===== src/rtl/lane_interleaver_4to1_if.sv =====
// Lane-side and stream-side signals of the 4:1 lane interleaver.
// The master drives the four lane words; the slave (the interleaver) drives the status flags and the serial stream.
interface lane_interleaver_4to1_if #(
  parameter int DATA_W = 8
);
  logic [DATA_W:0] data_in0;
  logic [DATA_W:0] data_in1;
  logic [DATA_W:0] data_in2;
  logic [DATA_W:0] data_in3;
  logic [3:0]      full;
  logic [3:0]      overflow;
  logic [DATA_W:0] out_word;
  logic [1:0]      out_lane;

  modport master (
    output data_in0, data_in1, data_in2, data_in3,
    input  full, overflow, out_word, out_lane
  );

  modport slave (
    input  data_in0, data_in1, data_in2, data_in3,
    output full, overflow, out_word, out_lane
  );
endinterface


===== src/rtl/lane_interleaver_4to1.sv =====
// Four buffered lanes interleaved into one slot-ordered stream (slots 0,1,2,3 round-robin, one word per clk4f edge).
// Latency: a pushed word can leave one edge later at the earliest, at most 4 edges when its FIFO was empty.
// Backpressure: none; a push into a full lane without a same-edge pop is dropped and sets a sticky overflow flag.
// Option IDLE_COMMA_EN: empty slots emit the comma idle word 9'h0BC instead of 9'h000.

module lane_fifo #(
  parameter int DATA_W = 8,
  parameter int DEPTH  = 4,
  parameter int ADDR_W = 2
) (
  input  logic              clk4f,
  input  logic              reset,
  input  logic              push_vld,
  input  logic [DATA_W-1:0] push_dat,
  input  logic              pop,
  output logic [DATA_W-1:0] head_dat,
  output logic              empty,
  output logic              full,
  output logic              drop
);
  localparam logic [ADDR_W:0]   CNT_FULL = (ADDR_W+1)'(DEPTH);
  localparam logic [ADDR_W:0]   CNT_ONE  = (ADDR_W+1)'(1);
  localparam logic [ADDR_W-1:0] PTR_ONE  = ADDR_W'(1);

  logic [DATA_W-1:0] mem [DEPTH];
  logic [ADDR_W-1:0] wr_ptr;
  logic [ADDR_W-1:0] rd_ptr;
  logic [ADDR_W:0]   count;
  logic              pop_ok;
  logic              push_ok;

  assign empty    = (count == '0);
  assign full     = (count == CNT_FULL);
  assign head_dat = mem[rd_ptr];
  assign pop_ok   = pop && !empty;
  // A full lane still accepts a push when the same edge frees its head entry.
  assign push_ok  = push_vld && (!full || pop_ok);
  assign drop     = push_vld && full && !pop_ok;

  always_ff @(posedge clk4f) begin
    if (push_ok && !reset) begin
      mem[wr_ptr] <= push_dat;
    end
  end

  always_ff @(posedge clk4f) begin
    if (reset) begin
      wr_ptr <= '0;
      rd_ptr <= '0;
      count  <= '0;
    end else begin
      if (push_ok) begin
        wr_ptr <= wr_ptr + PTR_ONE;
      end
      if (pop_ok) begin
        rd_ptr <= rd_ptr + PTR_ONE;
      end
      if (push_ok && !pop_ok) begin
        count <= count + CNT_ONE;
      end else if (!push_ok && pop_ok) begin
        count <= count - CNT_ONE;
      end
    end
  end
endmodule

module lane_interleaver_4to1 #(
  parameter int DATA_W = 8,
  parameter int DEPTH  = 4,
  parameter int ADDR_W = 2
) (
  input  logic                  clk4f,
  input  logic                  reset,
  lane_interleaver_4to1_if.slave lanes
);
`ifdef IDLE_COMMA_EN
  localparam logic [DATA_W:0] IDLE_WORD = {1'b0, DATA_W'(8'hBC)};
`else
  localparam logic [DATA_W:0] IDLE_WORD = '0;
`endif

  logic [DATA_W:0]   din  [4];
  logic [DATA_W-1:0] head [4];
  logic [3:0]        empty;
  logic [3:0]        full;
  logic [3:0]        drop;
  logic [3:0]        pop;
  logic [1:0]        slot;
  logic [DATA_W:0]   out_word_q;
  logic [1:0]        out_lane_q;
  logic [3:0]        overflow_q;

  assign din[0] = lanes.data_in0;
  assign din[1] = lanes.data_in1;
  assign din[2] = lanes.data_in2;
  assign din[3] = lanes.data_in3;

  for (genvar k = 0; k < 4; k++) begin : g_lane
    // Only the lane owning the current slot is offered a pop; its FIFO ignores it when empty.
    assign pop[k] = (slot == 2'(k));

    lane_fifo #(
      .DATA_W (DATA_W),
      .DEPTH  (DEPTH),
      .ADDR_W (ADDR_W)
    ) u_fifo (
      .clk4f    (clk4f),
      .reset    (reset),
      .push_vld (din[k][DATA_W]),
      .push_dat (din[k][DATA_W-1:0]),
      .pop      (pop[k]),
      .head_dat (head[k]),
      .empty    (empty[k]),
      .full     (full[k]),
      .drop     (drop[k])
    );
  end

  assign lanes.full     = full;
  assign lanes.overflow = overflow_q;
  assign lanes.out_word = out_word_q;
  assign lanes.out_lane = out_lane_q;

  always_ff @(posedge clk4f) begin
    if (reset) begin
      slot       <= '0;
      out_word_q <= '0;
      out_lane_q <= '0;
      overflow_q <= '0;
    end else begin
      slot       <= slot + 2'd1;
      out_lane_q <= slot;
      // The stored valid bit is never used; popped data is always marked valid.
      out_word_q <= empty[slot] ? IDLE_WORD : {1'b1, head[slot]};
      overflow_q <= overflow_q | drop;
    end
  end
endmodule


===== src/flat_wrapper.sv =====
// flat-port wrapper written by rule: the top's interface ports become plain ports
module lane_interleaver_4to1_flat 
#(
  parameter int DATA_W = 8,
  parameter int DEPTH  = 4,
  parameter int ADDR_W = 2
)
  (clk4f, reset, lanes_data_in0, lanes_data_in1, lanes_data_in2, lanes_data_in3, lanes_full, lanes_overflow, lanes_out_word, lanes_out_lane);
  lane_interleaver_4to1_if #(.DATA_W(DATA_W)) lanes_i ();
  input  logic clk4f;
  input  logic reset;
  input wire logic [$bits(lanes_i.data_in0)-1:0] lanes_data_in0;
  input wire logic [$bits(lanes_i.data_in1)-1:0] lanes_data_in1;
  input wire logic [$bits(lanes_i.data_in2)-1:0] lanes_data_in2;
  input wire logic [$bits(lanes_i.data_in3)-1:0] lanes_data_in3;
  output wire logic [$bits(lanes_i.full)-1:0] lanes_full;
  output wire logic [$bits(lanes_i.overflow)-1:0] lanes_overflow;
  output wire logic [$bits(lanes_i.out_word)-1:0] lanes_out_word;
  output wire logic [$bits(lanes_i.out_lane)-1:0] lanes_out_lane;
  assign lanes_i.data_in0 = lanes_data_in0;
  assign lanes_i.data_in1 = lanes_data_in1;
  assign lanes_i.data_in2 = lanes_data_in2;
  assign lanes_i.data_in3 = lanes_data_in3;
  assign lanes_full = lanes_i.full;
  assign lanes_overflow = lanes_i.overflow;
  assign lanes_out_word = lanes_i.out_word;
  assign lanes_out_lane = lanes_i.out_lane;
  lane_interleaver_4to1 #(.DATA_W(DATA_W), .DEPTH(DEPTH), .ADDR_W(ADDR_W)) u_core (.clk4f(clk4f), .reset(reset), .lanes(lanes_i));
endmodule

===== config.mk =====
export PLATFORM = asap7
export DESIGN_NAME = lane_interleaver_4to1_flat
export DESIGN_NICKNAME = d
export VERILOG_FILES = /design/src/rtl/lane_interleaver_4to1_if.sv /design/src/rtl/lane_interleaver_4to1.sv /design/src/flat_wrapper.sv
export SDC_FILE = /design/constraint.sdc
export NUM_CORES = 1
export LEC_CHECK = 0
export BUFFER_PORTS_ARGS = -buffer_cell BUFx2_ASAP7_75t_R
export CAP_MARGIN = 20
export CELL_PAD_IN_SITES_DETAIL_PLACEMENT = 1
export CELL_PAD_IN_SITES_GLOBAL_PLACEMENT = 2
export CORE_MARGIN = 1
export CORE_UTILIZATION = 29
export CORNER = TC
export CTS_CLUSTER_SIZE = 20
export DETAILED_ROUTE_END_ITERATION = 7
export PLACE_DENSITY = 0.75
export REMOVE_ABC_BUFFERS = 1
export SYNTH_ARGS = -nofsm -noshare
export SYNTH_HDL_FRONTEND = slang
export SYNTH_SLANG_ARGS = --single-unit
export TNS_END_PERCENT = 30

===== constraint.sdc =====
# times in ps, capacitances in fF
create_clock -name clk4f -period 305 [get_ports clk4f]
set_input_delay 15.25 -clock clk4f [delete_from_list [all_inputs] [get_ports clk4f]]
set_output_delay 15.25 -clock clk4f [all_outputs]
set_load 5 [all_outputs]

==> results.cfg, run 1 <==
[status]
status = completed

[place]
port_buffers = 56
dp.cells = 1138
dp_slack_ps = 2.00
finalWeightedCongestion = 0.541
dp_hpwl_um = 1820

[power]
ir_drop_mv = 4.31
p_leak_nw = 131
power.density_nw_per_um2 = 17800

[logic_synthesis]
synthArstFlopShare = 0
synth.yosys.seq_area_share = 0.432
avgSynthCellArea_um2 = 0.131
ys_ff_latch = 181
yosys.area.top_type = DFFHQNx1
postSynthCellCount = 936
yosysUniqueCellTypes = 37
syn_area_um2 = 122
synth_area_leaders = DFFHQNx1, NAND2x1, OA21x2
synth_top_area_frac = 0.432
ys.flop_type = DFFHQNx1
ys_warn_count = 1

[drt]
wl_per_cell_um = 2.00
via_per_inst = 6.50
ant_nets = 0
drc = 0
vias = 8413
firstDrtPassIters = 4
finalWirelength_um = 2590
drt_iter0_markers = 208

[setup_path]
critical_path_arrival_ps = 385
worstSetupPathType = flop to flop
cp_num_buf_inv = 1
end_kind = flop
worstPathCellList = BUFx6f, OA211x2, NOR2x1, AND2x2, FAx1, OR3x1, AO33x2, OA21x2
path_max_fanout = 5
crit_family = compound AO/OA/AOI/OAI gates
critPathSlowestCell = DFFHQNx1
slowest_delay_ps = 66
critPathRequiredTime_ps = 386
worstSetupStartpointType = flop

[clocking]
htree_levels = 4
clk_latency_ps = 88
cts_root_buf = BUFx4
cts_sinks = 181
clockBufferDepth = 2
cts_setup_buffers = 0
cts_buffers = 17
clk_pin_slew_ps = 19
cts_tree = built

[floorplanning]
die-area_um2 = 507
initial_utilization = 0.295
core_um2 = 414
fp.dieH_um = 22.5
io-pin-count = 57
die_w_um = 22.5
fp-row-count = 75

[sta]
finalHoldViolations = 0
max_slew_margin = 0.671
setup_viol = 0
rsz0062_at_grt = true
finalCritPeriodShare = 0.999
worst_pin_slew_ps = 105
drv_slew = 0
timing.final.ws_setup_ps = 0.435
max_freq_mhz = 3280
min_period_ps = 305
finClkSkew_ps = 6.70

[finish]
layout-drive-gt1-share = 0.429
fill_cells = 2425
nNetsFinal = 1172
diodes = 0
multi_input_area_um2 = 59.6
syn_to_final_growth_pct = 18.4
stdcell_count = 1295
regArea_um2 = 52.8

[global_routing]
grt_pass1_wl_um = 4160
grt_usage = 0.0642
grt_pass1_vias = 8256
gr-total-overflow = 0
grt_max_degree = 34

[run]
drv_cap = 0

[worst_hold_path]
hold_class = input port to flop
-- layout by cell type, fill, tap and decap left out, types with 2 or more instances in the layout --
cell type	netlist	layout
BUFx4f	5	3
BUFx2	26	183
OR4x1	18	18
OR3x1	28	28
AND4x1	8	8
OA211x2	50	50
NAND2x1	173	173
BUFx6f	9	12
AO21x1	58	58
DFFHQNx1	181	181
XNOR2x2	8	8
INVx2	3	3
AO31x2	2	2
AOI211x1	3	3
NOR2x1	48	47
OAI21x1	5	5
FAx1	2	2
AO33x2	9	9
AND3x1	21	21
OA21x2	97	97
OR5x1	8	8
AND2x2	42	42
XOR2x2	7	7
INVx6	0	3
INVx3	0	2
BUFx10	0	20
INVx5	0	2
AOI21x1	3	3
INVx1	93	93
OR2x2	5	5
BUFx3	12	38
-- worst paths after layout --
path | from | endpoint | slack (ps) | cells after the start
hold reg to reg | u_core.g_lane[2].u_fifo.mem[3][3]$_DFFE_PP_ | u_core.g_lane[2].u_fifo.mem[3][3]$_DFFE_PP_ | 66 | 2
hold / removal | lanes_data_in2[1] | u_core.g_lane[2].u_fifo.mem[1][1]$_DFFE_PP_ | 5 | 5
setup / recovery | u_core.slot[0]$_SDFF_PP0_ | u_core.g_lane[1].u_fifo.count[2]$_SDFFE_PP0P_ | 0.4 | 8
setup reg to reg | u_core.slot[0]$_SDFF_PP0_ | u_core.g_lane[1].u_fifo.count[2]$_SDFFE_PP0P_ | 0.4 | 8
-- Yosys cell counts (5+ instances only) --
cell      count
OR2x2         5
AND3x1       21
NAND2x1     173
XNOR2x2       8
INVx1        93
DFFHQNx1    181
OR5x1         8
BUFx2        26
OA21x2       97
OR4x1        18
OA211x2      50
AND4x1        8
OAI21x1       5
XOR2x2        7
AND2x2       42
BUFx6f        9
BUFx4f        5
NOR2x1       48
AO33x2        9
BUFx3        12
OR3x1        28
AO21x1       58
-- area by class of cell --
type / count / share of cell area
clock buffers: 25 / 0.0316
clock inverters: 7 / 0.00484
inverters: 96 / 0.0293
multi-input cells: 604 / 0.412
flip-flops and latches: 181 / 0.365
well taps: 150 / 0.0302
repair buffers: 232 / 0.127
-- worst register-to-register path: stages (launching register included) --
cell and delay [ps]:
DFFHQNx1 66, BUFx6f 29, OA211x2 35, NOR2x1 15, AND2x2 24, FAx1 30, OR3x1 36, AO33x2 39
OA21x2 24
-- power breakdown --
group          total [mW]  switching, mW  internal, mW
Combinational       0.771          0.317         0.454
Sequential           1.21          0.149          1.06
Clock               0.588          0.272         0.316
-- sequential cells by signal, summed over array words and instances (netlist names), named ones only --
signal                       flops
u_core.g_lane.u_fifo.wr_ptr      8
u_core.lanes.out_lane            2
u_core.slot                      2
u_core.lanes.out_word            9
u_core.g_lane.u_fifo.mem       128
u_core.lanes.overflow            4
u_core.g_lane.u_fifo.count      12
u_core.g_lane.u_fifo.rd_ptr      8
-- cells by family (layout without fill, tap and decap cells) --
kind of cell | after synthesis | after routing | synth area share
buf+inv | 151 | 360 | 0.0808
simple gates | 356 | 356 | 0.262
flops | 181 | 181 | 0.432
compound gates | 231 | 231 | 0.202
fa+ha+maj | 2 | 2 | 0.00334
xor+xnor | 15 | 15 | 0.0197
-- what timing repair did --
action	in CTS	in global routing
endpoints found under the setup margin	1	35
hold buffers	125	0
pin swaps	0	4
gates resized for setup	0	2
hold endpoints to repair	144	0
-- per-stage QoR --
step	util	total power, mW	hold slack (ps)	instance area, µm²	TNS, ps
floorplan	-	1.83	9.96	117	-2738
global placement	0.314	1.95	45.8	130	0
detailed placement	0.314	1.95	46.2	130	0
CTS	0.349	2.58	1.34	145	-0.674
global route	0.349	2.66	0.321	145	-26.9
finish	0.349	2.57	4.74	145	0
-- routing by layer --
layer  up-vias  routed length [µm]  track usage
M3         218                1200        0.122
M7           -                   0            0
M4          41                 118       0.0178
M2        4649                1230        0.161
M6           0                   0            0
M5           0                  37       0.0125
M1        3505                   -            -
No activity file was read; power rests on OpenSTA's default activity.
==> inputs of run 2 (changes only) <==
--- a/config.mk
+++ b/config.mk
@@ -7,13 +7,15 @@
 export LEC_CHECK = 0
 export BUFFER_PORTS_ARGS = -buffer_cell BUFx2_ASAP7_75t_R
 export CAP_MARGIN = 20
-export CELL_PAD_IN_SITES_DETAIL_PLACEMENT = 1
+export CELL_PAD_IN_SITES_DETAIL_PLACEMENT = 0
 export CELL_PAD_IN_SITES_GLOBAL_PLACEMENT = 2
 export CORE_MARGIN = 1
 export CORE_UTILIZATION = 29
 export CORNER = TC
+export CTS_BUF_LIST = BUFx8_ASAP7_75t_R
 export CTS_CLUSTER_SIZE = 20
 export DETAILED_ROUTE_END_ITERATION = 7
+export GPL_TIMING_DRIVEN = 0
 export PLACE_DENSITY = 0.75
 export REMOVE_ABC_BUFFERS = 1
 export SYNTH_ARGS = -nofsm -noshare
==> run 2 against run 1 <==
Effect of this change:
- the flow now finishes with violations (setup timing)
- sequential share of layout area up 0.83 points
- critical path depth up 1
- first-iteration DRC count down 35%
- setup slack worse by 14 ps
- global-route usage down 0.38 points
- critical endpoint unchanged
==> results.cfg, run 2 (synthesis gave the netlist of run 1 again) <==
[status]
status = finished with violations
violations = setup timing

[global_routing]
gr-total-overflow = 0
grt_pass1_vias = 7536
grt_usage = 0.0603
grt_max_degree = 36
grt_pass1_wl_um = 3870

[clocking]
cts_tree = built
cts_sinks = 181
cts_buffers = 17
clockBufferDepth = 2
htree_levels = 4
cts_root_buf = BUFx8
clk_latency_ps = 66
clk_pin_slew_ps = 22

[setup_path]
path_depth = 9
crit_start = u_core.slot[1]$_SDFF_PP0_
worstSetupStartpointType = flop
crit_family = compound AO/OA/AOI/OAI gates
path_max_fanout = 5
r2r_start = u_core.slot[1]$_SDFF_PP0_
worstSetupPathType = flop to flop
reg2reg_to = u_core.g_lane[1].u_fifo.count[2]$_SDFFE_PP0P_
end_kind = flop
cp_num_buf_inv = 2
slowest_delay_ps = 71
worstPathCellList = BUFx6f, INVx6, OA211x2, NOR2x2, AND2x4, FAx1, OR3x1, AO33x2, OA21x2
reg2reg_slack_ps = -13
critical_path_arrival_ps = 379
critPathRequiredTime_ps = 366
r2r_cells = 9
cp-endpoint = u_core.g_lane[1].u_fifo.count[2]$_SDFFE_PP0P_
critPathSlowestCell = DFFHQNx2

[floorplanning]
initial_utilization = 0.295
fp.dieH_um = 22.5
io-pin-count = 57
die_w_um = 22.5
core_um2 = 414
die-area_um2 = 507
fp-row-count = 75

[sta]
finalHoldViolations = 0
setup_viol = 25
worst_pin_slew_ps = 157
rsz0062_at_grt = true
finalCritPeriodShare = 1.04
fin_hold_ws_ps = 7.27
max_slew_margin = 0.509
finClkSkew_ps = 5.32
drv_slew = 0
min_period_ps = 318
max_freq_mhz = 3140
timing.final.ws_setup_ps = -13.3

[place]
dp_slack_ps = -115
dp_hpwl_um = 1620
dpl_cell_area_um2 = 125
port_buffers = 56
dp.cells = 1087
finalWeightedCongestion = 0.524

[drt]
drc = 0
via_per_inst = 6.58
drt_iter0_markers = 136
wl_per_cell_um = 2.01
wl_m2_um = 1190
wl_m4_um = 132
vias = 8126
firstDrtPassIters = 4
wl_m3_um = 1110
ant_nets = 0
finalWirelength_um = 2490

[finish]
layout_common_cells = NAND2x1, DFFHQNx1, BUFx2
stdcell_count = 1235
final_common_cell = NAND2x1
syn_to_final_growth_pct = 16.0
regMostFlops = u_core.g_lane.u_fifo.mem
nNetsFinal = 1112
final_area_um2 = 142
layout-drive-gt1-share = 0.429
largest_reg_flops = 128
diodes = 0

[worst_hold_path]
hold_class = input port to flop

[power]
ir_drop_mv = 4.78
p_leak_nw = 128
power.density_nw_per_um2 = 17300
total_power_mw = 2.45

[run]
drv_cap = 0
-- run 2: cell types whose count changed in the layout (fill, tap and decap cells not counted), moves of 5 or more --
cell	change
BUFx10	-20
BUFx2	-57
INVx4	+6
BUFx6f	+6
DFFHQNx2	+9
BUFx3	-12
OR5x1	-7
OR4x2	+5
OR5x2	+7
BUFx8	+18
DFFHQNx1	-9
-- run 2: final cells by class --
cell class | instances | area (µm²)
fillers | 2008 | 273
multi-input cells | 605 | 60.4
flip-flops and latches | 181 | 52.9
repair buffers | 171 | 14.3
inverters | 96 | 4.43
well taps | 150 | 4.37
clock buffers | 18 | 3.15
clock inverters | 14 | 2.10
-- run 2: routing by layer --
metal / up-vias / track usage / part of all wire
M3: 269 / 0.110 / 0.45
M6: 0 / 0 / 0
M4: 38 / 0.0155 / 0.053
M1: 3387 / - / -
M7: - / 0 / 0
M5: 0 / 0.0152 / 0.021
M2: 4432 / 0.154 / 0.48
-- run 2: where the power goes --
| group | internal (mW) | switching, mW |
|---|---|---|
| logic | 0.422 | 0.289 |
| clock network | 0.229 | 0.288 |
| registers | 1.06 | 0.165 |
-- run 2: worst min path at each step --
stage,from,to,slack (ps),depth (start not counted)
2_1_floorplan,reset,u_core.slot[1]$_SDFF_PP0_,10,1
3_3_place_gp,lanes_data_in2[2],u_core.g_lane[2].u_fifo.mem[1][2]$_DFFE_PP_,46,2
3_5_place_dp,lanes_data_in2[4],u_core.g_lane[2].u_fifo.mem[1][4]$_DFFE_PP_,46,2
4_1_cts,reset,u_core.lanes.out_lane[0]$_SDFF_PP0_,3,2
5_1_grt,lanes_data_in3[1],u_core.g_lane[3].u_fifo.mem[0][1]$_DFFE_PP_,5,4
6_report,lanes_data_in3[1],u_core.g_lane[3].u_fifo.mem[0][1]$_DFFE_PP_,7,4
-- run 2: tightest hold or removal path: cells and delay by family --
family	cells	cell delay [ps]
AOI/OAI and AO/OA	1	21
buffers and inverters	3	52
-- run 2: repair_timing --
| item | in CTS | in global routing |
|---|---|---|
| hold buffers | 69 | 0 |
| gates resized for setup | 46 | 7 |
| hold endpoints to repair | 133 | 0 |
| pin swaps | 21 | 20 |
| setup endpoints to repair | 147 | 123 |
| cloned | 2 | 0 |
| setup buffers | 32 | 13 |
-- run 2: per-stage QoR --
| step | TNS, ps | util |
|---|---|---|
| 4_1_cts | -305 | 0.338 |
| 3_3_place_gp | -10820 | 0.302 |
| 2_1_floorplan | -2738 | - |
| 6_report | -186 | 0.342 |
| 3_5_place_dp | -10973 | 0.302 |
| 5_1_grt | -804 | 0.342 |
